--- src/rtl/aqua_arb_pkg.sv ---
// Shared types and helpers for the N-channel memory arbiter.
// Optional feature macro used by the arbiter: AQUA_ARB_LOCK_EN.
package aqua_arb_pkg;

  // Arbiter FSM states
  typedef enum logic [1:0] {
    ST_IDLE  = 2'd0,
    ST_ISSUE = 2'd1,
    ST_WAIT  = 2'd2
  } arb_state_t;

  // Arbitration policy selectors for the MODE parameter
  localparam int MODE_TDM = 0;
  localparam int MODE_RR  = 1;

  // Width of a channel index; never below one bit
  function automatic int idx_width(input int n);
    return (n <= 2) ? 1 : $clog2(n);
  endfunction

endpackage

--- src/rtl/aqua_rr_picker.sv ---
// Combinational rotate-priority picker: returns the first set request bit
// strictly after ptr, wrapping around. With a one-hot request vector it
// simply reports that bit, which is how the TDM slot owner is selected.
module aqua_rr_picker #(
  parameter int N  = 2,
  parameter int IW = 1
) (
  input  logic [N-1:0]  req,
  input  logic [IW-1:0] ptr,
  output logic [IW-1:0] grant,
  output logic          valid
);

  logic [IW-1:0] idx;

  // Scan from the farthest offset down so the nearest requester after ptr wins
  always_comb begin
    grant = '0;
    valid = 1'b0;
    idx   = '0;
    for (int k = N; k >= 1; k--) begin
      idx = IW'((int'(ptr) + k) % N);
      if (req[idx]) begin
        grant = idx;
        valid = 1'b1;
      end
    end
  end

endmodule

--- src/rtl/aqua_mem_arbiter_n.sv ---
// N-channel arbiter in front of one shared memory port.
// Arbitration is TDM (MODE=0) or round-robin (MODE=1). Each transaction
// walks IDLE -> ISSUE -> WAIT and finishes with a one-cycle chReady pulse.
// Optional macro AQUA_ARB_LOCK_EN adds chLock for atomic multi-access
// sequences: a channel that completes with its lock high keeps exclusive
// ownership until it drops the lock while the arbiter is idle.
module aqua_mem_arbiter_n
  import aqua_arb_pkg::*;
#(
  parameter int NUM_CH         = 2,
  parameter int MEM_DATA_WIDTH = 32,
  parameter int MEM_ADDR_WIDTH = 32,
  parameter int MODE           = 1
) (
  input  logic                             clk,
  input  logic                             reset,
  input  logic [NUM_CH*MEM_ADDR_WIDTH-1:0] chAddr,
  input  logic [NUM_CH*MEM_DATA_WIDTH-1:0] chData,
  input  logic [NUM_CH-1:0]                chWr,
  input  logic [NUM_CH-1:0]                chReq,
  output logic [NUM_CH-1:0]                chReady,
  output logic [MEM_DATA_WIDTH-1:0]        memDataOutReg,
  output logic [MEM_ADDR_WIDTH-1:0]        memAddr,
  output logic                             memWr,
  output logic                             memReq,
  output logic [MEM_DATA_WIDTH-1:0]        memDataIn,
  input  logic                             memBusyOut,
  input  logic [MEM_DATA_WIDTH-1:0]        memDataOut
`ifdef AQUA_ARB_LOCK_EN
  ,
  input  logic [NUM_CH-1:0]                chLock
`endif
);

  localparam int            IW       = idx_width(NUM_CH);
  localparam logic [IW-1:0] LAST_IDX = IW'(NUM_CH - 1);

  // Per-channel views of the flat request buses
  logic [MEM_ADDR_WIDTH-1:0] addr_arr [NUM_CH];
  logic [MEM_DATA_WIDTH-1:0] data_arr [NUM_CH];

  arb_state_t                state_reg;
  arb_state_t                state_next;
  logic [IW-1:0]             gnt_reg;
  logic [IW-1:0]             rr_ptr_reg;
  logic [IW-1:0]             slot_reg;
  logic [NUM_CH-1:0]         ready_reg;
  logic [MEM_ADDR_WIDTH-1:0] addr_reg;
  logic [MEM_DATA_WIDTH-1:0] wdata_reg;
  logic                      wr_reg;
  logic [MEM_DATA_WIDTH-1:0] rdata_reg;

  logic [NUM_CH-1:0]         slot_mask;
  logic [NUM_CH-1:0]         gnt_onehot;
  logic [NUM_CH-1:0]         lock_mask;
  logic                      lock_hold;
  logic [NUM_CH-1:0]         eligible;
  logic [NUM_CH-1:0]         pick_req;
  logic [IW-1:0]             pick_ptr;
  logic [IW-1:0]             pick_idx;
  logic                      pick_valid;
  logic                      grant_en;
  logic                      done;

  for (genvar gi = 0; gi < NUM_CH; gi++) begin : g_chan
    assign addr_arr[gi]   = chAddr[gi*MEM_ADDR_WIDTH +: MEM_ADDR_WIDTH];
    assign data_arr[gi]   = chData[gi*MEM_DATA_WIDTH +: MEM_DATA_WIDTH];
    assign slot_mask[gi]  = (slot_reg == IW'(gi));
    assign gnt_onehot[gi] = (gnt_reg == IW'(gi));
  end

`ifdef AQUA_ARB_LOCK_EN
  logic          lock_active_reg;
  logic [IW-1:0] lock_ch_reg;

  // Lock is effective only while the owner keeps its chLock bit high
  assign lock_hold = lock_active_reg & chLock[lock_ch_reg];

  for (genvar gi = 0; gi < NUM_CH; gi++) begin : g_lock
    assign lock_mask[gi] = !lock_hold || (lock_ch_reg == IW'(gi));
  end

  // Lock is taken at completion and released when dropped in IDLE
  always_ff @(posedge clk) begin
    if (reset) begin
      lock_active_reg <= 1'b0;
      lock_ch_reg     <= '0;
    end else if (done) begin
      lock_active_reg <= chLock[gnt_reg];
      lock_ch_reg     <= gnt_reg;
    end else if (state_reg == ST_IDLE && !lock_hold) begin
      lock_active_reg <= 1'b0;
    end
  end
`else
  assign lock_hold = 1'b0;
  assign lock_mask = '1;
`endif

  // A channel whose ready pulse is showing is not yet asking again
  assign eligible = chReq & ~ready_reg & lock_mask;
  assign pick_req = (MODE == MODE_TDM) ? (eligible & slot_mask) : eligible;
  assign pick_ptr = (MODE == MODE_TDM) ? slot_reg : rr_ptr_reg;

  aqua_rr_picker #(
    .N  (NUM_CH),
    .IW (IW)
  ) u_picker (
    .req   (pick_req),
    .ptr   (pick_ptr),
    .grant (pick_idx),
    .valid (pick_valid)
  );

  // FSM state register
  always_ff @(posedge clk) begin
    if (reset) begin
      state_reg <= ST_IDLE;
    end else begin
      state_reg <= state_next;
    end
  end

  // FSM next-state and transaction strobes
  always_comb begin
    state_next = state_reg;
    grant_en   = 1'b0;
    done       = 1'b0;
    case (state_reg)
      ST_IDLE: begin
        if (pick_valid) begin
          grant_en   = 1'b1;
          state_next = ST_ISSUE;
        end
      end
      ST_ISSUE: begin
        if (!memBusyOut) begin
          state_next = ST_WAIT;
        end
      end
      ST_WAIT: begin
        if (!memBusyOut) begin
          done       = 1'b1;
          state_next = ST_IDLE;
        end
      end
      default: state_next = ST_IDLE;
    endcase
  end

  // Latch the granted channel's request fields; held until the next grant
  always_ff @(posedge clk) begin
    if (reset) begin
      gnt_reg   <= '0;
      addr_reg  <= '0;
      wdata_reg <= '0;
      wr_reg    <= 1'b0;
    end else if (grant_en) begin
      gnt_reg   <= pick_idx;
      addr_reg  <= addr_arr[pick_idx];
      wdata_reg <= data_arr[pick_idx];
      wr_reg    <= chWr[pick_idx];
    end
  end

  // Completion: ready pulse to the owner, read data captured for reads only
  always_ff @(posedge clk) begin
    if (reset) begin
      ready_reg <= '0;
      rdata_reg <= '0;
    end else begin
      ready_reg <= done ? gnt_onehot : '0;
      if (done && !wr_reg) begin
        rdata_reg <= memDataOut;
      end
    end
  end

  // Arbitration bookkeeping: advances only in IDLE and freezes under a lock
  always_ff @(posedge clk) begin
    if (reset) begin
      rr_ptr_reg <= LAST_IDX;
      slot_reg   <= '0;
    end else if (state_reg == ST_IDLE && !lock_hold) begin
      if (MODE == MODE_RR && pick_valid) begin
        rr_ptr_reg <= pick_idx;
      end
      slot_reg <= (slot_reg == LAST_IDX) ? '0 : slot_reg + 1'b1;
    end
  end

  assign memReq        = (state_reg == ST_ISSUE);
  assign memAddr       = addr_reg;
  assign memDataIn     = wdata_reg;
  assign memWr         = wr_reg;
  assign chReady       = ready_reg;
  assign memDataOutReg = rdata_reg;

endmodule
--- config.mk ---
export PLATFORM = ihp-sg13g2
export DESIGN_NAME = aqua_mem_arbiter_n
export DESIGN_NICKNAME = d
export VERILOG_FILES = /design/src/rtl/aqua_arb_pkg.sv /design/src/rtl/aqua_rr_picker.sv /design/src/rtl/aqua_mem_arbiter_n.sv
export SDC_FILE = /design/constraint.sdc
export NUM_CORES = 1
export LEC_CHECK = 0
export ABC_CLOCK_PERIOD_IN_PS = 1450
export BUFFER_PORTS_ARGS = -buffer_cell sg13g2_buf_2
export CAP_MARGIN = 15
export CORE_UTILIZATION = 52
export DETAILED_ROUTE_END_ITERATION = 10
export GPL_ROUTABILITY_DRIVEN = 0
export GPL_TIMING_DRIVEN = 0
export PLACE_DENSITY = 0.86
export SLEW_MARGIN = 20
export SYNTH_ARGS = -nofsm -noshare
export SYNTH_HDL_FRONTEND = slang
export SYNTH_SLANG_ARGS = --single-unit
--- constraint.sdc ---
create_clock -name clk -period 1.45 [get_ports clk]
set_input_delay 0.29 -clock clk [delete_from_list [all_inputs] [get_ports clk]]
set_output_delay 0.29 -clock clk [all_outputs]
set_load 0.01 [all_outputs]
# Word level (Yosys, flattened, before mapping)
# Index checks and enable logic that the tools add are counted.
[op_classes]
shift = 0
magnitude_cmp = 4
eq_ne = 5
n_div = 0
mul = 0
bitwise_logic = 5
n_addsub = 2
reduce_logical = 6
mux = 24
[ops]
columns = ["op", "n"]
rows = [
  ["32-bit two-way mux", 6],
  ["1-bit two-way mux", 14],
  ["1-bit by 2-bit < comparator with 1-bit output (second input constant)", 3],
  ["2-bit two-way mux", 3],
  ["2-bit inequality test (second input constant)", 3],
  ["2-bit case mux with 3 select lines", 1],
  ["3-bit AND reduction", 1],
  ["1-bit adder (second input constant)", 2],
  ["2-bit AND", 1],
  ["2-bit by 1-bit == test with 1-bit output (second input constant)", 1],
  ["2-bit == test (second input constant)", 1],
  ["2-bit >= comparator (second input constant)", 1],
  ["2-bit zero test", 1],
  ["1-bit NOT", 2],
  ["1-bit NOT with 2-bit output", 1],
  ["2-bit NOT", 1],
  ["2-bit AND reduction", 1],
  ["2-bit OR reduction", 1],
  ["1-bit logical AND", 1],
  ["1-bit zero test", 1],
]
[totals]
elab_cells = 54
mem_bits_ro = 0
output_inout_bits = 100
register_bits = 103
mem_count = 0
ram_bits = 0
latch_bits = 0

# Longest topological paths before layout
# Gate-level depths: netlist (run 1).
[depth]
depth_word = 10
depth_mapped = 7
ltp_nobuf = 4

# By module
# A second synthesis (run 1) with hierarchy kept.
[hier_totals]
cells_unflattened = 530
area_unflattened_um2 = 9765.1
[modules_own_cells]
columns = ["mod", "area_per_inst_um2", "seq_area_each_um2", "n_inst", "cells_each"]
rows = [
  ["aqua_mem_arbiter_n", 9741.5, 5045.8, 1, 527],
  ["aqua_rr_picker", 23.6, 0.0, 1, 3],
]

# Worst setup path before layout (run 1)
# OpenSTA, ideal clock, no wires.
[synth_timing]
path_kind = "input-to-reg"
start = "in chReq[1]"
end = "reg wdata_reg[20] (netlist: memDataIn[20])"
path_slack_ps = 415
path_buffers = 3
cell_stages = 7
arrival_ps = 897
path_cell_list = "nor2b_2 o21ai_1 buf_8 buf_16 buf_16 a21oi_1 a221oi_1"
[synth_via]
elab_chain_cells = 9
elab_cells_between_ends = 15
[synth_rtl]
columns = ["element", "line_no", "source"]
rows = [
  ["start, declared", "aqua_mem_arbiter_n.sv:20", "input logic [NUM_CH-1:0] chReq,"],
  ["2-bit AND *", "aqua_mem_arbiter_n.sv:101", "assign eligible = chReq & ~ready_reg & lock_mask;"],
  ["1-bit two-way mux (implied by the code) (2 in series)", "aqua_rr_picker.sv:23", "if (req[idx]) begin"],
  ["1-bit two-way mux (2 in series)", "aqua_rr_picker.sv:23", ""],
  ["1-bit NOT with 2-bit output (implied by the code)", "aqua_mem_arbiter_n.sv:161", "wdata_reg <= data_arr[pick_idx];"],
  ["32-bit two-way mux (implied by the code) (3 in series)", "aqua_mem_arbiter_n.sv:161", ""],
  ["end signal, assigned", "aqua_mem_arbiter_n.sv:161", ""],
  ["end, declared", "aqua_mem_arbiter_n.sv:49", "logic [MEM_DATA_WIDTH-1:0] wdata_reg;"],
]
# Every way passes the cells marked *; elsewhere a longest branch is shown, timed or not. The select of a mux whose other input is x is not followed.
# A chain may end at the register's enable or synchronous reset.

# Worst setup path in the final report (run 1)
[layout_timing]
start = "reg ready_reg[0] (netlist: chReady[0])"
end = "reg wdata_reg[16] (netlist: memDataIn[16])"
[layout_via]
elab_chain_cells = 10
elab_cells_between_ends = 16
[layout_rtl]
columns = ["element", "line_no", "source"]
rows = [
  ["start, declared", "aqua_mem_arbiter_n.sv:47", "logic [NUM_CH-1:0] ready_reg;"],
  ["start signal, assigned", "aqua_mem_arbiter_n.sv:172", "ready_reg <= done ? gnt_onehot : '0;"],
  ["2-bit NOT *", "aqua_mem_arbiter_n.sv:101", ""],
  ["2-bit AND *", "aqua_mem_arbiter_n.sv:101", ""],
  ["1-bit two-way mux (implied by the code) (2 in series)", "aqua_rr_picker.sv:23", ""],
  ["1-bit two-way mux (2 in series)", "aqua_rr_picker.sv:23", ""],
  ["1-bit NOT with 2-bit output (implied by the code)", "aqua_mem_arbiter_n.sv:161", ""],
  ["32-bit two-way mux (implied by the code) (3 in series)", "aqua_mem_arbiter_n.sv:161", ""],
]
# Marked as above.

==> flow_metrics.tcl, run 1 <==
set metrics [dict create \
    r2r_cells 9 \
    hold_ws_ps 114 \
    drt_iter0_drc 281 \
    io_buffers 265 \
    pre_cts_slack_ps -367 \
    ir_drop_v 0.00934 \
    finalSetupTns_ps 0 \
    syn2layout_area_growth_pct 42.0 \
    antenna_found_initial 0 \
    clock_latency_ps 340 \
    grt_pass1_vias 5261 \
    path_class "reg -> reg" \
    track_usage 0.117 \
    ys_seq_elements 103 \
    critical_path.startpoint "chReady[0]" \
    yosys_warnings 1 \
    yosys.area.top_type_share 0.537 \
    instances_no_fill 971 \
    routed_wl_mm 25.6 \
    static-leakage-power_nw 368 \
    r2r-end "memDataIn[16]" \
    fin_nets 1131 \
    diodes 0 \
    syn-mean-instance-area_um2 17.7 \
    cp.arrival_ps 1540 \
    rsz0062_at_grt "no" \
    hold_buffers 0 \
    grt_pass1_wl_mm 37.7 \
    first_pass_iters 4 \
    cts_tree "done" \
    routed-wl-metal4_mm 1.12 \
    crit_fanout 8 \
    timing.fmax_ghz 0.733 \
    worst_slew_pin_slew_ps 259 \
    r2r-start "chReady[0]" \
    synth_top_area_cell "dfrbpq_1" \
    die_area_um2 28700 \
    htree_num_levels 4 \
    rows 35 \
    slew_headroom 0.897 \
    final-max-slew-violation-count 0 \
    fp.coreArea_um2 17700 \
    cts_setup_buffers 0 \
    synth_common_cells "dfrbpq_1, nand2_1, a21oi_1, inv_1, a221oi_1" \
    yosysMostFrequentCell "dfrbpq_1" \
    vias 5213 \
    synth_cells 532 \
    required_ps 1620 \
    crit_end "memDataIn[16]" \
    p_per_area_nw_per_um2 518 \
    die_x_um 169 \
    syn_area_um2 9390 \
    worstSetupEndpointType "register" \
    finalSetupViolCount 0 \
    post-route-min-period_ps 1360 \
    drc 0 \
    seq_area_frac_synth 0.537 \
    placed_cells 945 \
    die_h_um 169 \
    wl_per_cell_um 26.3 \
    drv_fanout 1 \
    fin_skew_ps 8.15 \
    layout_setup_ws_ps 85.4 \
    hpwlAfterDp_mm 21.7 \
    detail-route-antenna-nets 0 \
    violations "max-fanout violations" \
    postLayoutCoreUtil 0.753 \
    fin_area_um2 13300 \
    ctsResizeCount 5 \
    worst_setup_path_start_kind "register" \
    nWellTaps 0 \
    metal3_length_mm 9.89 \
    drive_gt1_frac 0.350 \
    viasPerCell 5.37 \
    clock_tree.buffer_depth 2 \
    cts.sinks 103 \
    synthDistinctLibCells 21 \
    grt_max_degree 17 \
    cts-root-buf "buf_4" \
    synth_area_leaders "dfrbpq_1, a221oi_1, a21oi_1, nand2_1, inv_1" \
    status "finished with violations" \
    ioPinCount 267 \
    place_area_um2 12900 \
    ff2ff_setup_slack_ps 90 \
    clk_pin_slew_ps 40 \
    finalPower_mw 6.91 \
    cts_buffers 17 \
    overflow 0 \
    synth-main-ff-cell "dfrbpq_1" \
    hold_path_class "in -> reg" \
    drt-metal2-wl_mm 14.6 \
    drv_cap 0 \
    initial_core_util 0.530 \
    fin_crit_sh 0.941 \
    hold_viol_final 0 \
]
==> worst max-delay path, stage by stage, from the launching register on <==
cell and delay, ps:
dfrbpq_1 200, nand3b_1 90, and2_1 110, buf_8 80, buf_16 70, buf_4 130
buf_16 90, buf_2 150, a21oi_2 90, a221oi_1 190
==> placed cells by master (no fill, tap or decap), drive strengths merged <==
| master | netlist | layout |
|---|---|---|
| nand2 | 102 | 102 |
| nor2 | 1 | 1 |
| nand3b | 2 | 2 |
| nand2b | 34 | 34 |
| a221oi | 65 | 65 |
| nor2b | 3 | 3 |
| o21ai | 1 | 1 |
| dfrbpq | 103 | 103 |
| and2 | 1 | 1 |
| a21oi | 101 | 101 |
| buf | 49 | 377 |
| tiehi | 1 | 103 |
| nor3 | 1 | 1 |
| nor4 | 2 | 2 |
| inv | 66 | 75 |
==> per-layer routing <==
metal / global-route usage / share of wire / vias up
Metal1: - / - / 2671
Metal2: 0.324 / 0.57 / 2358
Metal3: 0.162 / 0.39 / 181
Metal4: 0.00271 / 0.044 / 3
Metal5: 0 / 0.00047 / -
==> cell families after synthesis <==
group           count (synthesis)  synth area share
flops                         103             0.537
other cells                     1          0.000773
buf+inv                       115             0.134
compound gates                167             0.205
simple gates                  146             0.123
==> area by class of cell <==
type	instances	area, µm²
Buffer	49	898
Timing Repair Buffer	311	2770
Clock inverter	9	49.0
Tie cell	103	748
Inverter	66	359
Fill cell	809	4380
Sequential cell	103	5050
Multi-Input combinational cell	313	3080
Clock buffer	17	392
==> where the power goes <==
group	internal (mW)	switching [mW]	total (mW)
Combinational	0.559	0.576	1.13
Clock	0.851	0.709	1.56
Sequential	4.13	0.0785	4.21
Total	5.54	1.36	6.91
==> worst min path at each step <==
stage,cells after the start,from,slack [ps],to
6_report,3,memDataOut[21],110,memDataOutReg[21]
5_1_grt,3,memDataOut[23],80,memDataOutReg[23]
4_1_cts,3,memDataOut[21],100,memDataOutReg[21]
2_1_floorplan,1,gnt_reg,250,chReady[0]
3_5_place_dp,1,gnt_reg,280,chReady[0]
3_3_place_gp,1,gnt_reg,270,chReady[0]
(Power assumes the default switching activity.)
==> inputs of run 2 (changes only) <==
--- a/config.mk
+++ b/config.mk
@@ -12,7 +12,7 @@
 export DETAILED_ROUTE_END_ITERATION = 10
 export GPL_ROUTABILITY_DRIVEN = 0
 export GPL_TIMING_DRIVEN = 0
-export PLACE_DENSITY = 0.86
+export PLACE_DENSITY = 0.94
 export SLEW_MARGIN = 20
 export SYNTH_ARGS = -nofsm -noshare
 export SYNTH_HDL_FRONTEND = slang
==> flow_metrics.tcl, run 2 (same netlist as run 1, synthesis figures left out) <==
set metrics [dict create \
    fin_skew_ps 2.82 \
    post-route-min-period_ps 1350 \
    io_buffers 265 \
    wl_per_cell_um 27.1 \
    vias 5270 \
    grt_util_metal2 0.324 \
    detail-route-antenna-nets 0 \
    diodes 0 \
    cts_tree "done" \
    placed_cells 945 \
    slowest_delay_ps 220 \
    critical_path.startpoint "state_reg[1]" \
    status "finished with violations" \
    slew_headroom 0.903 \
    hold_viol_final 0 \
    die_area_um2 28700 \
    switching_share 0.198 \
    die_x_um 169 \
    ir_drop_v 0.00624 \
    antenna_found_initial 0 \
    clk_pin_slew_ps 40 \
    track_usage 0.122 \
    drv_cap 0 \
    drv_fanout 1 \
    timing.fmax_ghz 0.741 \
    viasPerCell 5.43 \
    required_ps 1650 \
    first_pass_iters 5 \
    critPathBufInv 4 \
    power.internal_mw 5.55 \
    initial_core_util 0.530 \
    cp.arrival_ps 1550 \
    final-max-slew-violation-count 0 \
    static-leakage-power_nw 371 \
    final_cell_mix "buf_2, dfrbpq_1, tiehi" \
    cp_cell_sequence "nand2b_1 -> nor3_2 -> buf_4 -> buf_2 -> buf_8 -> buf_1 -> nand2_1 -> a21oi_1" \
    finalSetupViolCount 0 \
    drc 0 \
    power_frac_comb 0.166 \
    ioPinCount 267 \
    cp_slowest_cell "dfrbpq_1" \
    r2r-start "state_reg[1]" \
    fin_crit_sh 0.930 \
    drive_gt1_frac 0.358 \
    layout_commonest_cell "buf_2" \
    path_class "reg -> reg" \
    p_per_area_nw_per_um2 518 \
    pwr-share-seq 0.609 \
    grt_use_metal4 0.00462 \
    finalPower_mw 6.92 \
    routed_wl_mm 26.3 \
    layout_setup_ws_ps 101 \
    die_h_um 169 \
    cts-root-buf "buf_4" \
    rows 35 \
    worst_slew_pin_slew_ps 243 \
    nWellTaps 0 \
    hpwlAfterDp_mm 21.8 \
    worst_setup_path_start_kind "register" \
    cts.sinks 103 \
    rsz0062_at_grt "no" \
    hold_buffers 0 \
    hp-start "memDataOut[5]" \
    clock_latency_ps 330 \
    instances_no_fill 971 \
    violations "max-fanout violations" \
    top_usage_layer "Metal2" \
    p_sw_mw 1.37 \
    fillers 787 \
    overflow 0 \
    grtUsagemetal3 0.176 \
    crit_fanout 8 \
    drt_iter0_drc 331 \
    critPathTopFamily "buffers and inverters" \
    fp.coreArea_um2 17700 \
    cts_buffers 17 \
    pre_cts_slack_ps -323 \
    syn2layout_area_growth_pct 42.2 \
    grt_pass1_vias 5434 \
    htree_num_levels 4 \
    clock_tree.buffer_depth 2 \
    grt_max_degree 17 \
    grt_pass1_wl_mm 38.9 \
    fin_nets 1131 \
    hold_path_class "in -> reg" \
    worstSetupEndpointType "register" \
    postLayoutCoreUtil 0.754 \
    p_clk_frac 0.226 \
]
-- run 2: layout make-up --
type | count | area (µm²) | area share
plain buffers | 49 | 898 | 0.0673
clock buffers | 17 | 392 | 0.0293
clock inverters | 9 | 49.0 | 0.00367
inverters | 66 | 359 | 0.0269
multi-input cells | 313 | 3080 | 0.231
flip-flops and latches | 103 | 5050 | 0.378
tie cells | 103 | 748 | 0.0560
repair buffers | 311 | 2780 | 0.208
-- run 2: worst reg2reg max path, stage by stage (launching register included) --
cell and delay (ps):
dfrbpq_1 220, nand2b_1 130, nor3_2 110, buf_4 120, buf_2 150, buf_8 100, buf_1 170, nand2_1 120
a21oi_1 100
-- run 2: power by group through the flow --
stage                     clock, mW  combinational [mW]  sequential (mW)
after detailed placement          0                1.13             4.25
after global routing           1.68                1.25             4.22
final                          1.56                1.15             4.21
after global placement            0                1.05             4.24
after CTS                      1.59                1.13             4.21
after floorplan                   0               0.550             4.28
-- run 2: per-layer routing --
| metal | wire length [µm] | vias to the layer above |
|---|---|---|
| Metal1 | - | 2683 |
| Metal2 | 14500 | 2431 |
| Metal3 | 10700 | 156 |
| Metal4 | 1010 | 0 |
| Metal5 | 0 | - |
-- run 2: through the flow --
step | area, µm² | hold slack (ps) | TNS [ps]
finish | 13400 | 121 | 0
global route | 13400 | 88.6 | 0
CTS | 13300 | 109 | 0
detailed placement | 12900 | 269 | -14110
global placement | 12500 | 262 | 0
floorplan | 10100 | 251 | 0
-- run 2: worst paths after layout --
check	cells after the start	end	slack [ps]
min	3	memDataOutReg[5]	120
min reg2reg	1	chReady[0]	290
max reg2reg	8	memDataOutReg[2]	100
max	8	memDataOutReg[2]	100
-- run 2: repair_timing --
item                                   4_1_cts  5_1_grt
resized for setup                            5       14
endpoints found under the hold margin        0        0
pin swaps                                    0        1
setup buffers                                0        0
setup endpoints to repair                   53       85
==> inputs of run 3 (changes only) <==
--- a/config.mk
+++ b/config.mk
@@ -5,14 +5,15 @@
 export SDC_FILE = /design/constraint.sdc
 export NUM_CORES = 1
 export LEC_CHECK = 0
+export ABC_AREA = 1
 export ABC_CLOCK_PERIOD_IN_PS = 1450
 export BUFFER_PORTS_ARGS = -buffer_cell sg13g2_buf_2
 export CAP_MARGIN = 15
-export CORE_UTILIZATION = 52
+export CORE_UTILIZATION = 53
 export DETAILED_ROUTE_END_ITERATION = 10
 export GPL_ROUTABILITY_DRIVEN = 0
 export GPL_TIMING_DRIVEN = 0
-export PLACE_DENSITY = 0.94
+export PLACE_DENSITY = 0.95
 export SLEW_MARGIN = 20
 export SYNTH_ARGS = -nofsm -noshare
 export SYNTH_HDL_FRONTEND = slang
==> flow_metrics.tcl, run 3 <==
set metrics [dict create \
    pwr-share-seq 0.598 \
    htree_num_levels 4 \
    fin_nets 1281 \
    vias 5657 \
    path_class "reg -> reg" \
    muxShareOfSynthArea 0 \
    p_sw_mw 1.48 \
    syn2layout_area_growth_pct 40.0 \
    die_x_um 173 \
    hold_ws_ps 117 \
    ir_drop_v 0.0169 \
    post-route-min-period_ps 1340 \
    synth_top_area_cell "dfrbpq_1" \
    rows 36 \
    cp_cell_sequence "nand2b_1 -> a21oi_2 -> buf_8 -> buf_16 -> buf_4 -> buf_8 -> buf_1 -> o21ai_1 -> nor2_1" \
    violations "max-fanout violations" \
    fin_area_um2 14000 \
    synth_area_leaders "dfrbpq_1, nand2_1, o21ai_1, nand3_1, nor2b_1" \
    hold_path_class "in -> reg" \
    crit_fanout 8 \
    regArea_um2 5050 \
    ioPinCount 267 \
    fin_skew_ps 3.61 \
    rsz0062_at_grt "no" \
    antenna_found_initial 0 \
    cts_tree "done" \
    drv_fanout 1 \
    wl_per_cell_um 24.1 \
    io_buffers 266 \
    synth_common_cells "nand2_1, dfrbpq_1, o21ai_1, nand3_1, nor2_1" \
    drive_gt1_frac 0.308 \
    cpMostUsedCell "buf_8" \
    yosys.area.top_type_share 0.503 \
    worstSetupEndpointType "register" \
    viasPerCell 5.05 \
    seq_area_frac_synth 0.503 \
    yosysMostFrequentCell "nand2_1" \
    required_ps 1650 \
    hold_buffers 0 \
    routed_wl_mm 27.0 \
    syn-mean-instance-area_um2 14.9 \
    power.internal_mw 5.65 \
    clock_latency_ps 330 \
    switching_share 0.207 \
    track_usage 0.119 \
    worst_slew_pin_slew_ps 214 \
    fp.coreArea_um2 18700 \
    finalPower_mw 7.13 \
    drt_iter0_drc 355 \
    multiInputGateArea_um2 3980 \
    drv_cap 0 \
    synth-main-ff-cell "dfrbpq_1" \
    cts_buffers 17 \
    die_area_um2 29800 \
    cts.sinks 103 \
    static-leakage-power_nw 381 \
    hold_viol_final 0 \
    yosys_warnings 1 \
    grt_pass1_wl_mm 39.7 \
    synth_comb_area_leader "simple AND/OR/NAND/NOR gates" \
    place_area_um2 13600 \
    overflow 0 \
    hpwlAfterDp_mm 22.5 \
    final_cell_mix "buf_2, nand2_1, dfrbpq_1, tiehi, o21ai_1" \
    cp.arrival_ps 1540 \
    fin_crit_sh 0.921 \
    final-max-slew-violation-count 0 \
    p_per_area_nw_per_um2 508 \
    clk_pin_slew_ps 40 \
    initial_core_util 0.537 \
    die_h_um 173 \
    post_synth_and_or_nand_nor_area_fraction 0.274 \
    finalSetupTns_ps 0 \
    power_frac_comb 0.183 \
    critPathBufInv 5 \
    ys_seq_elements 103 \
    diodes 0 \
    grt_max_degree 17 \
    p_clk_frac 0.219 \
    slowest_delay_ps 210 \
    fillers 903 \
    grt_pass1_vias 5751 \
    synth_xor_area_frac 0 \
    slew_headroom 0.915 \
    finalSetupViolCount 0 \
    cp_slowest_cell "dfrbpq_1" \
    cts-root-buf "buf_4" \
    critPathTopFamily "buffers and inverters" \
    cts_setup_buffers 0 \
    synthDistinctLibCells 19 \
    synth_compound_area_frac 0.123 \
    detail-route-antenna-nets 0 \
    status "finished with violations" \
    layout_commonest_cell "buf_2" \
    first_pass_iters 5 \
    clock_tree.buffer_depth 2 \
    synth_cells 674 \
    nWellTaps 0 \
    timing.fmax_ghz 0.749 \
    syn_area_um2 10000 \
    worst_setup_path_start_kind "register" \
    drc 0 \
]
[run 3: cell families after synthesis]
kind of cell           count (synthesis)
other                                  1
DFF                                  103
AOI/OAI and AO/OA                    135
and+or+nand+nor                      343
buffers and inverters                 92
[run 3: worst paths after layout]
kind	slack, ps	cells after the start	to	from
hold / removal	120	2	gnt_reg	reset
setup reg to reg	110	9	memDataIn[15]	state_reg[1]
hold reg to reg	270	1	chReady[0]	gnt_reg
setup / recovery	110	9	memDataIn[15]	state_reg[1]
[run 3: metal layers]
metal	wire (µm)	GRT usage	up-vias
Metal1	-	-	3042
Metal2	14400	0.307	2478
Metal3	11800	0.182	135
Metal4	734	0.00184	2
Metal5	12	0	-
[run 3: timing repair]
item	CTS	global route
pin swaps	0	0
resized for setup	3	11
setup endpoints to repair	54	45
gates cloned	0	0
[run 3: layout make-up]
| type | count | area share |
|---|---|---|
| Inverter | 38 | 0.0155 |
| Clock buffer | 17 | 0.0279 |
| Timing Repair Buffer | 319 | 0.202 |
| Sequential cell | 103 | 0.359 |
| Buffer | 54 | 0.0557 |
| Tie cell | 103 | 0.0532 |
| Multi-Input combinational cell | 478 | 0.283 |
| Clock inverter | 9 | 0.00349 |
[run 3: through the flow]
step                utilization  cells  setup slack [ps]
floorplan                     -    776               518
global placement          0.706   1042               342
detailed placement        0.726   1095              -312
CTS                       0.750   1121              6.94
global route              0.752   1121              1.75
finish                    0.752   1121               114
[run 3: power groups by stage]
stage | Clock [mW] | Combinational (mW) | Sequential (mW)
CTS | 1.58 | 1.29 | 4.26
detailed placement | 0 | 1.29 | 4.30
global route | 1.69 | 1.43 | 4.28
finish | 1.56 | 1.30 | 4.26
global placement | 0 | 1.19 | 4.29
floorplan | 0 | 0.656 | 4.34
